[src/rtl/pwm_generator.sv]
`default_nettype none
// +----------------------------------------------------------------------------+
// | pwm_generator : double-buffered PWM source, period/high time in clk cycles |
// | Optional sync_pulse output enabled by defining PWM_SYNC_OUT_EN.            |
// | Revision 1.0                                                               |
// +----------------------------------------------------------------------------+
module pwm_generator #(
  parameter int CNT_W = 17
) (
  input  logic             clk,
  input  logic             reset,
  input  logic             enable,
  input  logic             load,
  input  logic [CNT_W-1:0] duty_in,
  input  logic [CNT_W-1:0] period_in,
  output logic             busy,
`ifdef PWM_SYNC_OUT_EN
  output logic             sync_pulse,
`endif
  output logic             pwm_out
);

  localparam logic [CNT_W-1:0] c_one = {{(CNT_W-1){1'b0}}, 1'b1};

  logic [CNT_W-1:0] r_act_period;
  logic [CNT_W-1:0] r_act_duty;
  logic [CNT_W-1:0] r_sh_period;
  logic [CNT_W-1:0] r_sh_duty;
  logic             r_pending;
  logic [CNT_W-1:0] r_cnt;
  logic             r_pwm;

  logic w_period_zero;
  logic w_last;
  logic w_boundary;
  logic w_apply;
  logic w_pwm_next;

  assign w_period_zero = (r_act_period == '0);
  assign w_last        = (r_cnt == (r_act_period - c_one));
  assign w_boundary    = !enable || w_period_zero || w_last;
  assign w_apply       = w_boundary && r_pending;
  assign w_pwm_next    = enable && !w_period_zero && (r_cnt < r_act_duty);

  // A load coinciding with an apply keeps pending set so the new pair waits a period.
  always_ff @(posedge clk or posedge reset) begin
    if (reset) begin
      r_sh_period <= '0;
      r_sh_duty   <= '0;
      r_pending   <= 1'b0;
    end else if (load) begin
      r_sh_period <= period_in;
      r_sh_duty   <= duty_in;
      r_pending   <= 1'b1;
    end else if (w_apply) begin
      r_pending   <= 1'b0;
    end
  end

  always_ff @(posedge clk or posedge reset) begin
    if (reset) begin
      r_act_period <= '0;
      r_act_duty   <= '0;
    end else if (w_apply) begin
      r_act_period <= r_sh_period;
      r_act_duty   <= r_sh_duty;
    end
  end

  always_ff @(posedge clk or posedge reset) begin
    if (reset) begin
      r_cnt <= '0;
    end else if (w_boundary) begin
      r_cnt <= '0;
    end else begin
      r_cnt <= r_cnt + c_one;
    end
  end

  always_ff @(posedge clk or posedge reset) begin
    if (reset) begin
      r_pwm <= 1'b0;
    end else begin
      r_pwm <= w_pwm_next;
    end
  end

  assign busy    = r_pending;
  assign pwm_out = r_pwm;

`ifdef PWM_SYNC_OUT_EN
  logic r_sync;
  logic w_sync_next;

  assign w_sync_next = enable && !w_period_zero && (r_cnt == '0);

  always_ff @(posedge clk or posedge reset) begin
    if (reset) begin
      r_sync <= 1'b0;
    end else begin
      r_sync <= w_sync_next;
    end
  end

  assign sync_pulse = r_sync;
`endif

endmodule
`default_nettype wire
[config.mk]
export PLATFORM = ihp-sg13g2
export DESIGN_NAME = pwm_generator
export DESIGN_NICKNAME = d
export VERILOG_FILES = /design/src/rtl/pwm_generator.sv
export SDC_FILE = /design/constraint.sdc
export NUM_CORES = 1
export LEC_CHECK = 0
export BUFFER_PORTS_ARGS = -buffer_cell sg13g2_buf_2
export CORE_MARGIN = 20
export CORE_UTILIZATION = 44
export CTS_BUF_LIST = sg13g2_buf_16
export CTS_CLUSTER_SIZE = 7
export DETAILED_ROUTE_END_ITERATION = 7
export GPL_TIMING_DRIVEN = 1
export PLACE_DENSITY_LB_ADDON = 0.08
export SYNTH_ARGS = -nofsm -noshare
export SYNTH_HDL_FRONTEND = slang
export SYNTH_SLANG_ARGS = --single-unit
[constraint.sdc]
create_clock -name clk -period 4.25 [get_ports clk]
set_clock_uncertainty 0.15 [all_clocks]
set_input_delay 0.6375 -clock clk [delete_from_list [all_inputs] [get_ports clk]]
set_output_delay 0.6375 -clock clk [all_outputs]
set_load 0.02 [all_outputs]
==> impl_results.html, run 1 <==
<table>
<tr><th>Metric</th><th>Value</th></tr>
<tr><th colspan="2">Run status</th></tr>
<tr><td>Outcome</td><td>finished, violations left</td></tr>
<tr><td>Violations in the final reports</td><td>fanout limit</td></tr>
<tr><th colspan="2">Pwr</th></tr>
<tr><td>Final Total Pwr</td><td>2300 uW</td></tr>
<tr><td>Switching portion of total power</td><td>17.0%</td></tr>
<tr><td>Power share of the sequential group</td><td>55.1%</td></tr>
<tr><td>Gate power share</td><td>8.3%</td></tr>
<tr><td>Clock Power Share</td><td>36.6%</td></tr>
<tr><td>Power density over the cells</td><td>258 nW/um^2</td></tr>
<tr><td>Internal power</td><td>1910 uW</td></tr>
<tr><td>Net switching component of the power</td><td>390 uW</td></tr>
<tr><td>Worst vdd rail ir drop</td><td>2.39 mV</td></tr>
<tr><td>Leakage dissipation</td><td>0.576 uW</td></tr>
<tr><th colspan="2">Yosys</th></tr>
<tr><td>Library cell occupying the most area in the post-synthesis netlist</td><td>dfrbpq_1</td></tr>
<tr><td>Seq/Total Area, Yosys</td><td>54.3%</td></tr>
<tr><td>Synth cell count leaders</td><td>dfrbpq_1 (87), mux2_1 (66), nor2_1 (29)</td></tr>
<tr><td>Post-synthesis instance area</td><td>7850 um^2</td></tr>
<tr><td>Dominant cell by count in the synthesized netlist</td><td>dfrbpq_1</td></tr>
<tr><td>Top cells by area, synth</td><td>dfrbpq_1 (54%), mux2_1 (15%), xnor2_1 (3.9%), nor2_1 (2.7%), o21ai_1 (2.3%)</td></tr>
<tr><td>Predominant post-synthesis flop cell</td><td>dfrbpq_1</td></tr>
<tr><td>Top cell type's share of synthesized area</td><td>54.3%</td></tr>
<tr><td>Net count of the mapped netlist</td><td>428</td></tr>
<tr><td>Gate Count Post-Synth</td><td>390</td></tr>
<tr><td>Post-synthesis register bit count</td><td>87</td></tr>
<tr><td>Total number of yosys warnings</td><td>1</td></tr>
<tr><td>Cell variety after synth</td><td>31</td></tr>
<tr><td>Mean instance size in the synthesized netlist</td><td>20.1 um^2</td></tr>
<tr><th colspan="2">Placed design</th></tr>
<tr><td>Port-buffer cells</td><td>39</td></tr>
<tr><td>Placer congestion estimate</td><td>0.487</td></tr>
<tr><td>Post-detailed-placement half-perimeter wirelength</td><td>9200 um</td></tr>
<tr><th colspan="2">Layout</th></tr>
<tr><td>Final net count</td><td>490</td></tr>
<tr><td>P&amp;R area growth vs syn</td><td>13.4%</td></tr>
<tr><td>Fillers</td><td>912</td></tr>
<tr><td>Register area</td><td>4260 um^2</td></tr>
<tr><td>Ratio of cells with drive above 1 in the final layout</td><td>13.1%</td></tr>
<tr><td>Total area of multi-input combinational cells</td><td>3170 um^2</td></tr>
<tr><td>Antenna Diode Count</td><td>0</td></tr>
<tr><th colspan="2">Drt</th></tr>
<tr><td>Final routed wirelength across all metal layers</td><td>12,100 um</td></tr>
<tr><td>Remaining routing DRC violations</td><td>0</td></tr>
<tr><td>Violation count after the first detailed-route iteration</td><td>83</td></tr>
<tr><td>Per-cell routed wire length</td><td>26.3 um</td></tr>
<tr><td>Post-detailed-route via-to-cell ratio</td><td>6.12</td></tr>
<tr><td>Remaining antenna violation count</td><td>0</td></tr>
<tr><td>First-pass DRT Iterations</td><td>4</td></tr>
<tr><td>Vias</td><td>2,807</td></tr>
<tr><th colspan="2">Die</th></tr>
<tr><td>Tapcell Cnt</td><td>0</td></tr>
<tr><td>Die Ht</td><td>174 um</td></tr>
<tr><td>Row Count</td><td>34</td></tr>
<tr><td>Area of the core</td><td>17,100 um^2</td></tr>
<tr><td>Horizontal die dimension</td><td>174 um</td></tr>
<tr><td>Initial Util</td><td>46.0%</td></tr>
<tr><td>Number of top-level design ports</td><td>40</td></tr>
<tr><td>Die area</td><td>30,100 um^2</td></tr>
<tr><th colspan="2">Timing</th></tr>
<tr><td>Final worst hold slack</td><td>0.146 ns</td></tr>
<tr><td>Part of the cycle the worst path needs</td><td>68.5%</td></tr>
<tr><td>Fmax</td><td>0.344 GHz</td></tr>
<tr><td>Setup repair after global routing missed its margin</td><td>no</td></tr>
<tr><td>Number of setup violations in the final report</td><td>0</td></tr>
<tr><td>Worst-Margin Slew</td><td>0.408 ns</td></tr>
<tr><td>Count of pins over their slew limit</td><td>0</td></tr>
<tr><td>Max-fanout violation count</td><td>1</td></tr>
<tr><td>Remaining max-slew budget at the tightest pin</td><td>83.7%</td></tr>
<tr><td>Setup TNS after final layout</td><td>0 ns</td></tr>
<tr><td>Minimum clock period after layout</td><td>2.91 ns</td></tr>
<tr><td>Total count of hold-check failures in the final report</td><td>0</td></tr>
<tr><th colspan="2">Worst hold path</th></tr>
<tr><td>Hold_sp</td><td>r_sh_period[16]$_DFFE_PP0P_</td></tr>
<tr><td>Kind of path behind the tightest hold check</td><td>reg -&gt; reg</td></tr>
<tr><td>Min-Delay Path Depth</td><td>2</td></tr>
<tr><td>Hold path endpoint</td><td>r_sh_period[16]$_DFFE_PP0P_</td></tr>
<tr><th colspan="2">Global routing</th></tr>
<tr><td>Gr usage total</td><td>5.66%</td></tr>
<tr><td>Global-route congestion overflow total</td><td>0</td></tr>
<tr><td>Number of antenna violations at the first check in global routing</td><td>0</td></tr>
<tr><td>Largest net degree at the start of global routing</td><td>17</td></tr>
<tr><td>First-pass GRT wire length</td><td>19,400 um</td></tr>
<tr><td>Vias in the first global route</td><td>3,073</td></tr>
<tr><th colspan="2">CTS</th></tr>
<tr><td>Total setup buffers inserted after CTS</td><td>0</td></tr>
<tr><td>Count of instances resized after the clock tree is built</td><td>0</td></tr>
<tr><td>Level count of the clock H-tree</td><td>4</td></tr>
<tr><td>Hold-fix buffer count after cts</td><td>0</td></tr>
<tr><td>Clk Latency, worst-skew pair</td><td>0.21 ns</td></tr>
<tr><td>Clock tree root buffer cell</td><td>buf_16</td></tr>
<tr><td>Register clock-pin slew on the reported worst setup and hold paths</td><td>0.02 ns</td></tr>
<tr><td>CTS Buffer Depth</td><td>2</td></tr>
<tr><td># clock sinks</td><td>87</td></tr>
<tr><td>TritonCTS clock tree</td><td>done</td></tr>
<tr><td>Number of buffers added by the clock tree synthesis step</td><td>17</td></tr>
<tr><th colspan="2">Setup path</th></tr>
<tr><td>Arrival time worst endpoint</td><td>2.85 ns</td></tr>
<tr><td>Worst reg2reg endpoint</td><td>r_act_period[13]$_DFFE_PP0P_</td></tr>
<tr><td>Critical path class</td><td>reg -&gt; reg</td></tr>
<tr><td>Maximum net fanout on the critical path</td><td>8</td></tr>
<tr><td>Worst Setup Start Kind</td><td>flip-flop</td></tr>
<tr><td>CP endpoint kind</td><td>flip-flop</td></tr>
<tr><td>Cell count of the worst reg-to-reg path</td><td>10</td></tr>
<tr><td>Required time reported for the critical path endpoint</td><td>4.19 ns</td></tr>
<tr><td>Reg2Reg Setup Slack</td><td>1.34 ns</td></tr>
<tr><td>Beginning of the worst register-to-register path</td><td>r_act_period[4]$_DFFE_PP0P_</td></tr>
<tr><th colspan="2">Job</th></tr>
<tr><td>Max-cap viol count</td><td>0</td></tr>
</table>
critical path, stage by stage, from the launching register on:
cell	delay, ns
dfrbpq_1	0.22
nor3_1	0.24
nand4_1	0.43
nor4_2	0.26
a21o_1	0.18
nand4_1	0.11
o21ai_1	0.35
nand2_2	0.27
buf_1	0.20
buf_1	0.21
mux2_1	0.17
placed cells by master (no fill, tap or decap), types with 2 or more instances in the layout:
cell type  count
mux2_1        66
nand3_1        8
a221oi_1       3
xnor2_1       21
a22oi_1        3
xor2_1         7
nor2_1        29
nor4_1         7
or3_1          3
a21o_1         3
buf_2         39
or4_1          2
nand2_1       17
and2_1         6
or2_1          3
a21oi_1       10
dfrbpq_1      87
buf_1         26
o21ai_1       20
nor3_1         6
nor4_2         2
inv_1         29
nand2b_1      13
nor2b_1       18
nand4_1       10
buf_16        17
power by group through the flow:
stage	registers, uW	clock network, uW	logic (uW)
final	1270	840	191
after global routing	1280	880	213
after CTS	1270	855	193
after detailed placement	1280	0	191
after global placement	1280	0	189
after floorplan	1260	0	166
metal layers:
metal / GRT usage [%] / wire length (um) / up-vias
Metal5: 0 / 0 / -
Metal4: 0 / 228 / 0
Metal3: 9.39 / 5600 / 35
Metal2: 13.7 / 6260 / 1236
Metal1: - / - / 1536
stage by stage:
stage | instance area (um^2) | util (%) | instances | setup WS [ns]
after floorplan | 7850 | - | 390 | 1.75
after global placement | 8080 | 47.3 | 433 | 1.45
after detailed placement | 8080 | 47.3 | 433 | 1.33
after CTS | 8900 | 52.1 | 459 | 1.32
after global routing | 8900 | 52.1 | 459 | 1.08
final | 8900 | 52.1 | 459 | 1.34
cell families after synthesis:
family	after synthesis	share of synthesized area [%]
buf+inv	42	5.38
simple gates	127	14.7
xor+xnor	28	5.18
mux	67	15.5
compound gates	39	4.92
flops	87	54.3
state kept, by name, indices dropped and copies added, names as in the netlist:
name / cells
r_act_duty: 17
r_act_period: 17
r_cnt: 17
r_sh_duty: 17
r_sh_period: 17
busy: 1
pwm_out: 1
layout make-up:
cell class	count	area share, %
clock buffer	17	8.66
clock inverter	9	0.550
inverter	20	1.22
multi-input combinational	261	35.6
sequential	87	47.9
timing repair buffer	65	6.09
worst max path at each step:
stage                                      startpoint                           end  slack, ns  depth (start not counted)
after floorplan                                 reset              busy$_DFFE_PP0P_       1.75                          1
after CTS                 r_act_period[4]$_DFFE_PP0P_  r_act_period[13]$_DFFE_PP0P_       1.32                         10
after global routing      r_act_period[4]$_DFFE_PP0P_    r_act_duty[13]$_DFFE_PP0P_       1.08                         10
after global placement    r_act_period[4]$_DFFE_PP0P_    r_act_duty[13]$_DFFE_PP0P_       1.45                         10
final                     r_act_period[4]$_DFFE_PP0P_  r_act_period[13]$_DFFE_PP0P_       1.34                         10
after detailed placement  r_act_period[4]$_DFFE_PP0P_  r_act_period[13]$_DFFE_PP0P_       1.33                         10
(Power assumes the default switching activity.)
==> run 2: changes to the inputs <==
Clock period 4.25 ns to 2.8 ns, I/O delays scaled along.
==> impl_results.html, run 2 (synthesis results as in run 1) <==
<table>
<tr><th>Metric</th><th>Value</th></tr>
<tr><th colspan="2">Die</th></tr>
<tr><td>Die Ht</td><td>174 um (unchanged)</td></tr>
<tr><td>Row Count</td><td>34 (unchanged)</td></tr>
<tr><td>Die area</td><td>30,100 um^2 (unchanged)</td></tr>
<tr><td>Area of the core</td><td>17,100 um^2 (unchanged)</td></tr>
<tr><td>Initial Util</td><td>46.0% (unchanged)</td></tr>
<tr><td>Horizontal die dimension</td><td>174 um (unchanged)</td></tr>
<tr><td>Tapcell Cnt</td><td>0 (unchanged)</td></tr>
<tr><td>Number of top-level design ports</td><td>40 (unchanged)</td></tr>
<tr><th colspan="2">Drt</th></tr>
<tr><td>Remaining antenna violation count</td><td>0 (unchanged)</td></tr>
<tr><td>Final routed wirelength across all metal layers</td><td>12,300 um (was 12,100 um)</td></tr>
<tr><td>Post-detailed-route via-to-cell ratio</td><td>6.08 (was 6.12)</td></tr>
<tr><td>Remaining routing DRC violations</td><td>0 (unchanged)</td></tr>
<tr><td>First-pass DRT Iterations</td><td>4 (unchanged)</td></tr>
<tr><td>Per-cell routed wire length</td><td>26.6 um (was 26.3 um)</td></tr>
<tr><td>Violation count after the first detailed-route iteration</td><td>107 (was 83)</td></tr>
<tr><td>Vias</td><td>2,817 (was 2,807)</td></tr>
<tr><th colspan="2">Layout</th></tr>
<tr><td>Register area</td><td>4260 um^2 (unchanged)</td></tr>
<tr><td>Fillers</td><td>911 (was 912)</td></tr>
<tr><td>Post-route insts no fill</td><td>463 (was 459)</td></tr>
<tr><td>Final net count</td><td>494 (was 490)</td></tr>
<tr><td>P&amp;R area growth vs syn</td><td>13.7% (was 13.4%)</td></tr>
<tr><td>Utilization of the core after routing</td><td>52.3% (was 52.1%)</td></tr>
<tr><td>Commonest cells after routing, fill and taps aside</td><td>dfrbpq_1 (87), mux2_1 (66), buf_2 (39) (unchanged)</td></tr>
<tr><td>Commonest non-fill, non-tap cell in the layout</td><td>dfrbpq_1 (unchanged)</td></tr>
<tr><td>Ratio of cells with drive above 1 in the final layout</td><td>13.0% (was 13.1%)</td></tr>
<tr><td>Antenna Diode Count</td><td>0 (unchanged)</td></tr>
<tr><td>Total area of multi-input combinational cells</td><td>3170 um^2 (unchanged)</td></tr>
<tr><th colspan="2">Timing</th></tr>
<tr><td>Minimum clock period after layout</td><td>2.40 ns (was 2.91 ns)</td></tr>
<tr><td>Remaining max-slew budget at the tightest pin</td><td>87.0% (was 83.7%)</td></tr>
<tr><td>Fmax</td><td>0.417 GHz (was 0.344 GHz)</td></tr>
<tr><td>Worst-Margin Slew</td><td>0.325 ns (was 0.408 ns)</td></tr>
<tr><td>Part of the cycle the worst path needs</td><td>85.6% (was 68.5%)</td></tr>
<tr><td>Setup TNS after final layout</td><td>0 ns (unchanged)</td></tr>
<tr><td>Number of setup violations in the final report</td><td>0 (unchanged)</td></tr>
<tr><td>Max-fanout violation count</td><td>1 (unchanged)</td></tr>
<tr><td>Count of pins over their slew limit</td><td>0 (unchanged)</td></tr>
<tr><td>Total count of hold-check failures in the final report</td><td>0 (unchanged)</td></tr>
<tr><td>Final worst hold slack</td><td>0.152 ns (was 0.146 ns)</td></tr>
<tr><td>Setup repair after global routing missed its margin</td><td>no (unchanged)</td></tr>
<tr><th colspan="2">Pwr</th></tr>
<tr><td>Worst vdd rail ir drop</td><td>8.40 mV (was 2.39 mV)</td></tr>
<tr><td>Leakage dissipation</td><td>0.575 uW (was 0.576 uW)</td></tr>
<tr><td>Power density over the cells</td><td>391 nW/um^2 (was 258 nW/um^2)</td></tr>
<tr><td>Final Total Pwr</td><td>3490 uW (was 2300 uW)</td></tr>
<tr><th colspan="2">CTS</th></tr>
<tr><td>Total setup buffers inserted after CTS</td><td>0 (unchanged)</td></tr>
<tr><td>CTS Buffer Depth</td><td>2 (unchanged)</td></tr>
<tr><td># clock sinks</td><td>87 (unchanged)</td></tr>
<tr><td>TritonCTS clock tree</td><td>done (unchanged)</td></tr>
<tr><td>Level count of the clock H-tree</td><td>4 (unchanged)</td></tr>
<tr><td>Number of buffers added by the clock tree synthesis step</td><td>17 (unchanged)</td></tr>
<tr><td>Register clock-pin slew on the reported worst setup and hold paths</td><td>0.03 ns (was 0.02 ns)</td></tr>
<tr><td>Hold-fix buffer count after cts</td><td>0 (unchanged)</td></tr>
<tr><td>Clock tree root buffer cell</td><td>buf_16 (unchanged)</td></tr>
<tr><td>Clk Latency, worst-skew pair</td><td>0.21 ns (about the same)</td></tr>
<tr><td>Count of instances resized after the clock tree is built</td><td>0 (unchanged)</td></tr>
<tr><th colspan="2">Setup path</th></tr>
<tr><td>Setup crit start</td><td>r_act_period[4]$_DFFE_PP0P_ (unchanged)</td></tr>
<tr><td>Maximum net fanout on the critical path</td><td>8 (unchanged)</td></tr>
<tr><td>Beginning of the worst register-to-register path</td><td>r_act_period[4]$_DFFE_PP0P_ (unchanged)</td></tr>
<tr><td>Worst Setup Start Kind</td><td>flip-flop (unchanged)</td></tr>
<tr><td>Cell count of the worst reg-to-reg path</td><td>10 (unchanged)</td></tr>
<tr><td>Critical path class</td><td>reg -&gt; reg (unchanged)</td></tr>
<tr><td>CP endpoint kind</td><td>flip-flop (unchanged)</td></tr>
<tr><td>Required time reported for the critical path endpoint</td><td>2.74 ns (was 4.19 ns)</td></tr>
<tr><td>Arrival time worst endpoint</td><td>2.34 ns (was 2.85 ns)</td></tr>
<tr><th colspan="2">Global routing</th></tr>
<tr><td>Largest net degree at the start of global routing</td><td>17 (unchanged)</td></tr>
<tr><td>Global-route congestion overflow total</td><td>0 (unchanged)</td></tr>
<tr><td>Gr usage total</td><td>5.77% (was 5.66%)</td></tr>
<tr><td>Number of antenna violations at the first check in global routing</td><td>0 (unchanged)</td></tr>
<tr><td>Vias in the first global route</td><td>3,101 (was 3,073)</td></tr>
<tr><td>First-pass GRT wire length</td><td>19,800 um (was 19,400 um)</td></tr>
<tr><th colspan="2">Job</th></tr>
<tr><td>Max-cap viol count</td><td>0 (unchanged)</td></tr>
<tr><th colspan="2">Run status</th></tr>
<tr><td>Outcome</td><td>finished, violations left (unchanged)</td></tr>
<tr><td>Violations in the final reports</td><td>fanout limit (unchanged)</td></tr>
<tr><th colspan="2">Placed design</th></tr>
<tr><td>Post-detailed-placement half-perimeter wirelength</td><td>9360 um (was 9200 um)</td></tr>
<tr><td>Port-buffer cells</td><td>39 (unchanged)</td></tr>
<tr><td>Placer congestion estimate</td><td>0.488 (was 0.487)</td></tr>
<tr><td>Number of placed cells counting well taps</td><td>437 (was 433)</td></tr>
<tr><th colspan="2">Worst hold path</th></tr>
<tr><td>Hold_sp</td><td>r_sh_period[16]$_DFFE_PP0P_ (unchanged)</td></tr>
<tr><td>Kind of path behind the tightest hold check</td><td>reg -&gt; reg (unchanged)</td></tr>
<tr><td>Min-Delay Path Depth</td><td>2 (unchanged)</td></tr>
</table>
run 2: layer usage:
layer   vias to the layer above  routed length [um]  track usage, %
Metal5                        -                   0               0
Metal4                        0                  90               0
Metal1                     1547                   -               -
Metal2                     1253                6450            13.3
Metal3                       17                5790            10.1
run 2: area by class of cell:
cell class | instances | area share, %
Clock buffer | 17 | 8.63
Clock inverter | 9 | 0.549
Inverter | 20 | 1.22
Multi-Input combinational cell | 261 | 35.5
Sequential cell | 87 | 47.7
Timing Repair Buffer | 69 | 6.40
run 2: worst max-delay path, cell delays in order, from the launching register on:
cell and delay (ns):
dfrbpq_1 0.22, nor3_1 0.23, nand4_1 0.36, nor4_2 0.25
mux2_2 0.17, nand4_1 0.12, o21ai_1 0.15, buf_1 0.17
buf_1 0.21, buf_1 0.19, o21ai_1 0.07
run 2: final timing paths:
| path | slack (ns) | endpoint |
|---|---|---|
| hold reg to reg | 0.15 | r_sh_period[16]$_DFFE_PP0P_ |
| setup / recovery | 0.40 | busy$_DFFE_PP0P_ |
| hold / removal | 0.15 | r_sh_period[16]$_DFFE_PP0P_ |
| max in group asynchronous | 1.42 | r_act_period[1]$_DFFE_PP0P_ |
| min in group asynchronous | 0.38 | r_act_period[15]$_DFFE_PP0P_ |
| setup reg to reg | 0.40 | busy$_DFFE_PP0P_ |
run 2: per-stage QoR:
stage	worst slack [ns]	instance area (um^2)
2_1_floorplan	0.517	7850
6_report	0.403	8930
5_1_grt	0.143	8930
4_1_cts	0.355	8930
3_5_place_dp	0.362	8110
3_3_place_gp	0.400	8110
run 2: where the power goes:
group	total [uW]	internal, uW	switching [uW]
Clock	1270	885	387
Sequential	1920	1840	81.6
Combinational	292	169	123
